==> src/rtl/fetch_sequencer.sv <==
// rtl/fetch_sequencer.sv - program counter, synchronous-memory fetch and skid-buffered delivery to decode
module fetch_sequencer #(
    parameter int                    ADDR_WIDTH = 12,
    parameter int                    WIDTH      = 32,
    parameter logic [ADDR_WIDTH-1:0] RESET_PC   = '0,
    parameter logic [WIDTH-1:0]      HALT_WORD  = 32'h8000_0000
) (
    input  logic                  clk,
    input  logic                  rst,
    input  logic                  start,
    output logic [ADDR_WIDTH-1:0] mem_address,
    input  logic [WIDTH-1:0]      mem_instruction,
    output logic                  out_valid,
    input  logic                  out_ready,
    output logic [WIDTH-1:0]      out_instruction,
    output logic [ADDR_WIDTH-1:0] out_pc,
    input  logic                  redirect_valid,
    input  logic [ADDR_WIDTH-1:0] redirect_pc,
    output logic                  halted,
    output logic [15:0]           instr_count
);

    typedef enum logic [1:0] {
        S_IDLE   = 2'd0,
        S_FETCH  = 2'd1,
        S_HALTED = 2'd2
    } state_t;

    state_t state;
    state_t state_next;

    logic [ADDR_WIDTH-1:0] fetch_pc;
    logic                  inflight;
    logic [ADDR_WIDTH-1:0] inflight_pc;

    logic                  skid_valid;
    logic [WIDTH-1:0]      skid_instruction;
    logic [ADDR_WIDTH-1:0] skid_pc;

    logic                  issue;
    logic                  xfer;
    logic                  ret_halt;
    logic                  ret_word;

    // The memory answers one cycle after an issue, so inflight marks a return this cycle.
    assign xfer        = out_valid && out_ready;
    assign ret_halt    = inflight && (mem_instruction == HALT_WORD);
    assign ret_word    = inflight && (mem_instruction != HALT_WORD);
    assign mem_address = fetch_pc;
    assign halted      = (state == S_HALTED);

    // State register
    always_ff @(posedge clk) begin
        if (rst) begin
            state <= S_IDLE;
        end else begin
            state <= state_next;
        end
    end

    // Next state and issue decision; a returning HALT_WORD cancels this cycle's issue,
    // and a redirect overrides everything else.
    always_comb begin
        state_next = state;
        issue      = 1'b0;
        case (state)
            S_IDLE: begin
                if (start) begin
                    state_next = S_FETCH;
                end
            end
            S_FETCH: begin
                if (ret_halt) begin
                    state_next = S_HALTED;
                end else begin
                    // Stop issuing when the word coming back could find no free slot.
                    issue = !skid_valid && !(out_valid && !out_ready && inflight);
                end
            end
            S_HALTED: begin
                state_next = S_HALTED;
            end
            default: begin
                state_next = S_IDLE;
            end
        endcase
        if (redirect_valid) begin
            state_next = S_FETCH;
            issue      = 1'b0;
        end
    end

    // Program counter and in-flight tracking
    always_ff @(posedge clk) begin
        if (rst) begin
            fetch_pc    <= RESET_PC;
            inflight    <= 1'b0;
            inflight_pc <= '0;
        end else if (redirect_valid) begin
            fetch_pc    <= redirect_pc;
            inflight    <= 1'b0;
        end else begin
            inflight <= issue;
            if (issue) begin
                inflight_pc <= fetch_pc;
                fetch_pc    <= fetch_pc + ADDR_WIDTH'(1);
            end
        end
    end

    // Output register and skid: returns land in the output register when it frees up,
    // otherwise in the skid, and the skid always drains first to keep PC order.
    always_ff @(posedge clk) begin
        if (rst) begin
            out_valid        <= 1'b0;
            out_instruction  <= '0;
            out_pc           <= '0;
            skid_valid       <= 1'b0;
            skid_instruction <= '0;
            skid_pc          <= '0;
        end else if (redirect_valid) begin
            out_valid  <= 1'b0;
            skid_valid <= 1'b0;
        end else if (xfer) begin
            if (skid_valid) begin
                out_instruction <= skid_instruction;
                out_pc          <= skid_pc;
                if (ret_word) begin
                    skid_instruction <= mem_instruction;
                    skid_pc          <= inflight_pc;
                end else begin
                    skid_valid <= 1'b0;
                end
            end else if (ret_word) begin
                out_instruction <= mem_instruction;
                out_pc          <= inflight_pc;
            end else begin
                out_valid <= 1'b0;
            end
        end else if (!out_valid) begin
            if (ret_word) begin
                out_valid       <= 1'b1;
                out_instruction <= mem_instruction;
                out_pc          <= inflight_pc;
            end
        end else if (ret_word) begin
            skid_valid       <= 1'b1;
            skid_instruction <= mem_instruction;
            skid_pc          <= inflight_pc;
        end
    end

    // Completed-transfer counter, wrapping naturally at 16 bits
    always_ff @(posedge clk) begin
        if (rst) begin
            instr_count <= '0;
        end else if (xfer) begin
            instr_count <= instr_count + 16'd1;
        end
    end

endmodule

==> config.mk <==
export PLATFORM = asap7
export DESIGN_NAME = fetch_sequencer
export DESIGN_NICKNAME = d
export VERILOG_FILES = /design/src/rtl/fetch_sequencer.sv
export SDC_FILE = /design/constraint.sdc
export NUM_CORES = 1
export LEC_CHECK = 0
export BUFFER_PORTS_ARGS = -buffer_cell BUFx4_ASAP7_75t_R
export CORE_MARGIN = 2.5
export CORE_UTILIZATION = 30
export CORNER = BC
export DETAILED_ROUTE_END_ITERATION = 12
export GPL_TIMING_DRIVEN = 0
export MAX_ROUTING_LAYER = M5
export PLACE_DENSITY_LB_ADDON = 0.2
export SYNTH_ARGS = -nofsm -noshare
export SYNTH_HDL_FRONTEND = slang
export SYNTH_SLANG_ARGS = --single-unit
==> constraint.sdc <==
# times in ps, capacitances in fF
create_clock -name clk -period 336 [get_ports clk]
set_input_delay 16.8 -clock clk [delete_from_list [all_inputs] [get_ports clk]]
set_output_delay 16.8 -clock clk [all_outputs]
set_load 0.5 [all_outputs]
==> results of run 1 <==
-- per-layer routing --
metal	routed length, um	vias up	part of all wire [%]	track usage, %
M4	257	88	9.8	3.01
M1	-	3057	-	-
M2	1110	4065	42	14.4
M7	0	-	0	-
M6	0	0	0	-
M3	1180	377	45	11.3
M5	82	0	3.1	1.68
-- stage by stage --
| stage | area (um2) | hold slack (ps) | worst slack [ps] | instances |
|---|---|---|---|---|
| 2_1_floorplan | 92.6 | 21.6 | 103 | 732 |
| 3_3_place_gp | 109 | 42.2 | 70.0 | 981 |
| 3_5_place_dp | 109 | 41.9 | 70.7 | 981 |
| 4_1_cts | 122 | 2.54 | 90.9 | 1111 |
| 5_1_grt | 122 | 0.762 | 86.4 | 1111 |
| 6_report | 122 | 4.77 | 92.3 | 1111 |
-- power by group through the flow --
stage                     sequential [uW]  combinational (uW)  clock (uW)
final                                 621                 137         795
after global routing                  621                 144         823
after CTS                             621                 138         802
after detailed placement              639                 112           0
after global placement                639                 112           0
after floorplan                       638                63.7           0
-- layout make-up --
class | count | share of cell area (%)
tap | 128 | 3.05
timing repair buffer | 219 | 15.9
multi-input combinational | 438 | 36.5
inverter | 99 | 3.54
clock inverter | 4 | 0.322
sequential | 133 | 31.7
clock buffer | 28 | 5.06
buffer | 62 | 3.97
-- synth_stat cells (all sizes together), types with 13 or more instances --
cell      n
AND3     18
AO21     21
OA211   119
DFFHQN  133
NAND2    78
OR4      42
OR3      16
OA21     13
INV      99
BUF      62
NOR2     41
AND4     34
-- tightest hold or removal path: stages --
cell	delay, ps
BUFx2	11
BUFx4	18
BUFx2	14
OA211x2	21
-- cells by family (layout without fill, tap and decap cells) --
family | Yosys count | in the layout
simple gates | 262 | 262
compound gates | 171 | 171
buf+inv | 161 | 412
flops | 133 | 133
xor+xnor | 5 | 5
-- registers in the layout, indices dropped and copies added, names as in the netlist --
signal / cells
mem_address: 12
out_valid: 1
inflight_pc: 12
instr_count: 16
skid_valid: 1
skid_pc: 12
out_pc: 12
out_instruction: 32
inflight: 1
state: 2
skid_instruction: 32
-- timing repair --
action,in CTS,in global routing
setup endpoints to repair,0,0
hold buffers,98,0
hold endpoints to repair,52,0
-- worst max-delay path by stage --
stage                   startpoint            endpoint  slack, ps
2_1_floorplan            out_valid     instr_count[15]        103
3_3_place_gp   mem_instruction[14]  out_instruction[8]         70
3_5_place_dp   mem_instruction[14]  out_instruction[9]         71
4_1_cts                  out_valid     instr_count[15]         91
5_1_grt                  out_valid     instr_count[15]         86
6_report                 out_valid     instr_count[15]         92
==> flow_metrics.tcl, run 1 <==
set metrics [dict create \
    status "complete, no violations" \
    cpMostUsedCell "OR5x1" \
    ioPinCount 123 \
    cts_buffers 17 \
    avgSynthCellArea_um2 0.127 \
    path_delay_family "simple AND/OR/NAND/NOR gates" \
    fp.dieH_um 22.6 \
    worst_pin_slew_ps 72.6 \
    startpoint_type "register" \
    max_slew_margin_pct 77.3 \
    clock_skew_ps 3.54 \
    power_density_nw_per_um2 12700 \
    yosysTopAreaCell "DFFHQNx1" \
    drive_gt1_share_pct 47.9 \
    routabilityCongestion 0.579 \
    row_count 64 \
    synth_top_area_share_pct 41.9 \
    ys_ff_latch 133 \
    worstPathCellList "OR5x1, OR5x1, BUFx2, OR5x1, XNOR2x2, AND2x2" \
    grt_start_max_net_pins 17 \
    finalNetCount 1019 \
    cp-end-kind "register" \
    crit_path_max_fanout 9 \
    ir_drop_mv 4.05 \
    clk_latency_ps 63 \
    reg2reg_depth 6 \
    r2r_start "out_valid" \
    synth_compound_area_share_pct 20.7 \
    cts_root_buf "BUFx4" \
    grt_util_all_layers_pct 8.07 \
    min_to "skid_instruction[1]" \
    grt_pass1_wl_um 4000 \
    synth_comb_area_leader "simple AND/OR/NAND/NOR gates" \
    drtPass1Iterations 4 \
    syn_area_um2 92.6 \
    maxSlewViolCount 0 \
    r2r_end "instr_count[15]" \
    leakage_uw 0.0826 \
    ctsLongestPathBuffers 2 \
    cpMaxStageDelayCell "DFFHQNx1" \
    synth_cell_type_count 26 \
    p_comb_share_pct 8.8 \
    async_reset_ff_share_pct 0 \
    final_util_pct 40.5 \
    setup-violations-final 0 \
    ys_top_cells_by_area "DFFHQNx1, OA211x2, NAND2x1" \
    synth_nets 781 \
    synthXorXnorAreaFrac_pct 0.866 \
    path_buf_inv 1 \
    path_depth 6 \
    areaGrowthSynthToFinish_pct 32.2 \
    mostFrequentLayoutCell "BUFx2" \
    fin_crit_ps 244 \
    p_sw_share_pct 21.6 \
    grt_pass1_vias 7025 \
    grt.overflow.total 0 \
    dpl.hpwl_um 1920 \
    critPathRequiredTime_ps 391 \
    dr.first_iter.drc_count 226 \
    cts.sinks 133 \
    min_period_over_period_pct 72.5 \
    coreArea_um2 302 \
    fillers 1538 \
    finalSetupTns_ps 0 \
    postCtsSetupBuffers 0 \
    cts_resized 0 \
    whs_path_depth 4 \
    synth-simple-area-share_pct 26.6 \
    wl_um 2630 \
    p_int_uw 1220 \
    crit_type "reg -> reg" \
    synthFlopType "DFFHQNx1" \
    clk_pin_slew_worst_paths_ps 15 \
    ys_warn_count 1 \
    syn-instance-count 732 \
    vias_per_cell 6.83 \
    max_stage_delay_ps 51 \
    die_area_um2 509 \
    seq_power_share_pct 40.0 \
    regArea_um2 38.8 \
    p_sw_uw 336 \
    rsz0062_at_grt "false" \
    final_cell_mix "BUFx2, DFFHQNx1, BUFx4, OA211x2, INVx1" \
    finalHoldViolations 0 \
    min_from "mem_instruction[1]" \
    max_freq_ghz 4.10 \
    ant_nets 0 \
    antenna_cells_inserted 0 \
    port_buffers 121 \
    yosysSeqAreaShare_pct 41.9 \
    die_w_um 22.6 \
    worstPathArrival_ps 298 \
    cts_tree "built" \
    wl_per_cell_um 2.36 \
    drcViolationCount 0 \
    start_util_pct 30.6 \
    synthAdderAreaFrac_pct 0 \
    r2r_setup_slack_ps 92 \
    vias 7587 \
    multiInputGateArea_um2 44.6 \
    cts_max_level 4 \
    hold_path.class "in -> reg" \
    p_clk_share_pct 51.2 \
    maxCapViolCount 0 \
    p_total_uw 1550 \
]
No activity file was read; power rests on OpenSTA's default activity.
==> inputs of run 2 (changes only) <==
==> constraint.sdc (replaced) <==
# times in ps, capacitances in fF
create_clock -name clk -period 250 [get_ports clk]
set_input_delay 12.5 -clock clk [delete_from_list [all_inputs] [get_ports clk]]
set_output_delay 12.5 -clock clk [all_outputs]
set_load 0.5 [all_outputs]
==> flow_metrics.tcl, run 2 (same netlist as run 1, synthesis figures left out) <==
set metrics [dict create \
    status "complete, no violations" \
    crit_type "reg -> reg" \
    dp_cells 981 \
    p_sw_uw 453 \
    max_freq_ghz 4.10 \
    whs_ps 4.04 \
    cts_max_level 4 \
    wl_per_cell_um 2.31 \
    max_stage_delay_ps 51 \
    p_int_uw 1640 \
    path_buf_inv 1 \
    clock_skew_ps 3.63 \
    busiest_layer "M2" \
    setup_slack_ps 6.39 \
    m2_usage_pct 14.4 \
    pre_cts_slack_ps -11.0 \
    grt.overflow.total 0 \
    placedInstanceArea_um2 109 \
    cts.sinks 133 \
    cpMaxStageDelayCell "DFFHQNx1" \
    stdcell_area_um2 125 \
    vias_per_cell 6.80 \
    m3_usage_pct 11.5 \
    antenna_cells_inserted 0 \
    hold_path.class "in -> reg" \
    clk_latency_ps 63 \
    seq_power_share_pct 39.9 \
    path_depth 6 \
    p_comb_share_pct 9.0 \
    cts_buffers 17 \
    start_util_pct 30.6 \
    dr.first_iter.drc_count 189 \
    worstPathArrival_ps 299 \
    final_cell_mix "BUFx2, DFFHQNx1, BUFx4, OA211x2, INVx1" \
    maxSlewViolCount 0 \
    worst_pin_slew_ps 73.6 \
    grt_pass1_wl_um 4060 \
    crit_path_max_fanout 9 \
    startpoint_type "register" \
    top_regs "out_instruction (32), skid_instruction (32), instr_count (16)" \
    min_period_over_period_pct 97.4 \
    fp.dieH_um 22.6 \
    p_sw_share_pct 21.7 \
    fin_crit_ps 244 \
    areaGrowthSynthToFinish_pct 35.0 \
    grt_start_max_net_pins 17 \
    worstPathCellList "OR5x1, OR5x1, BUFx2, OR5x1, XNOR2x2, AND2x2" \
    leakage_uw 0.0849 \
    mostFrequentLayoutCell "BUFx2" \
    maxCapViolCount 0 \
    grt_util_all_layers_pct 8.16 \
    power_density_nw_per_um2 16700 \
    cpMostUsedCell "OR5x1" \
    port_buffers 121 \
    die_area_um2 509 \
    drtPass1Iterations 4 \
    finalNetCount 1055 \
    grt_pass1_vias 7223 \
    row_count 64 \
    path_delay_family "simple AND/OR/NAND/NOR gates" \
    cts_tree "built" \
    clk_pin_slew_worst_paths_ps 11 \
    grtUsagem4_pct 3.01 \
    regArea_um2 38.8 \
    drive_gt1_share_pct 49.8 \
    ctsLongestPathBuffers 2 \
    wl_um 2650 \
    vias 7794 \
    dpl.hpwl_um 1920 \
    cts_root_buf "BUFx4" \
    finalHoldViolations 0 \
    rsz0062_at_grt "false" \
    multiInputGateArea_um2 44.6 \
    postCtsSetupBuffers 0 \
    max_slew_margin_pct 77.0 \
    ioPinCount 123 \
    setup-violations-final 0 \
    critPathRequiredTime_ps 305 \
    die_w_um 22.6 \
    reg2reg_depth 6 \
    cp-end-kind "register" \
    fillers 1555 \
    coreArea_um2 302 \
    whs_path_depth 4 \
    ir_drop_mv 5.37 \
    ant_nets 0 \
    drcViolationCount 0 \
    fin_cells 1147 \
    p_clk_share_pct 51.2 \
    routabilityCongestion 0.579 \
]
==> run 2: changes by cell type in the layout (fill, tap and decap cells not counted), sizes merged <==
cell,before,now
BUF,309,345
==> run 2: cell type report <==
class	instances	share of cell area (%)
well taps	128	2.98
clock buffers	28	4.96
repair buffers	255	17.7
plain buffers	62	3.88
inverters	99	3.46
flip-flops and latches	133	31.0
clock inverters	4	0.315
multi-input cells	438	35.7
==> run 2: stage by stage <==
step,util [%],total power (uW),setup TNS [ps]
after floorplan,-,943,0
after global placement,36.0,1010,-431
after detailed placement,36.0,1010,-386
after CTS,41.2,2100,0
after global routing,41.4,2140,0
final,41.4,2090,0
==> run 2: power by group through the flow <==
stage / Sequential (uW) / Clock, uW / Combinational [uW]
after floorplan: 858 / 0 / 85.6
final: 834 / 1070 / 188
after global routing: 834 / 1110 / 197
after detailed placement: 859 / 0 / 151
after CTS: 835 / 1080 / 187
after global placement: 859 / 0 / 151
==> run 2: what timing repair did <==
item	4_1_cts	5_1_grt
resized for setup	0	0
hold buffers	128	6
hold endpoints to repair	52	6
==> run 2: worst register-to-register path, stage delays in order (launching register included) <==
cell	delay [ps]
DFFHQNx1	51
OR5x1	49
OR5x1	36
BUFx2	23
OR5x1	40
XNOR2x2	23
AND2x2	14
==> run 2: per-layer routing <==
metal,wire [um],part of all wire [%]
M6,0,0
M2,1110,42
M4,261,9.8
M7,0,0
M3,1200,45
M5,82,3.1
==> run 2: path summary, 6_finish.rpt <==
check             slack, ps             endpoint                from
setup reg to reg          6      instr_count[15]           out_valid
hold / removal            4  skid_instruction[5]  mem_instruction[5]
setup / recovery          6      instr_count[15]           out_valid
hold reg to reg          48      instr_count[14]     instr_count[14]
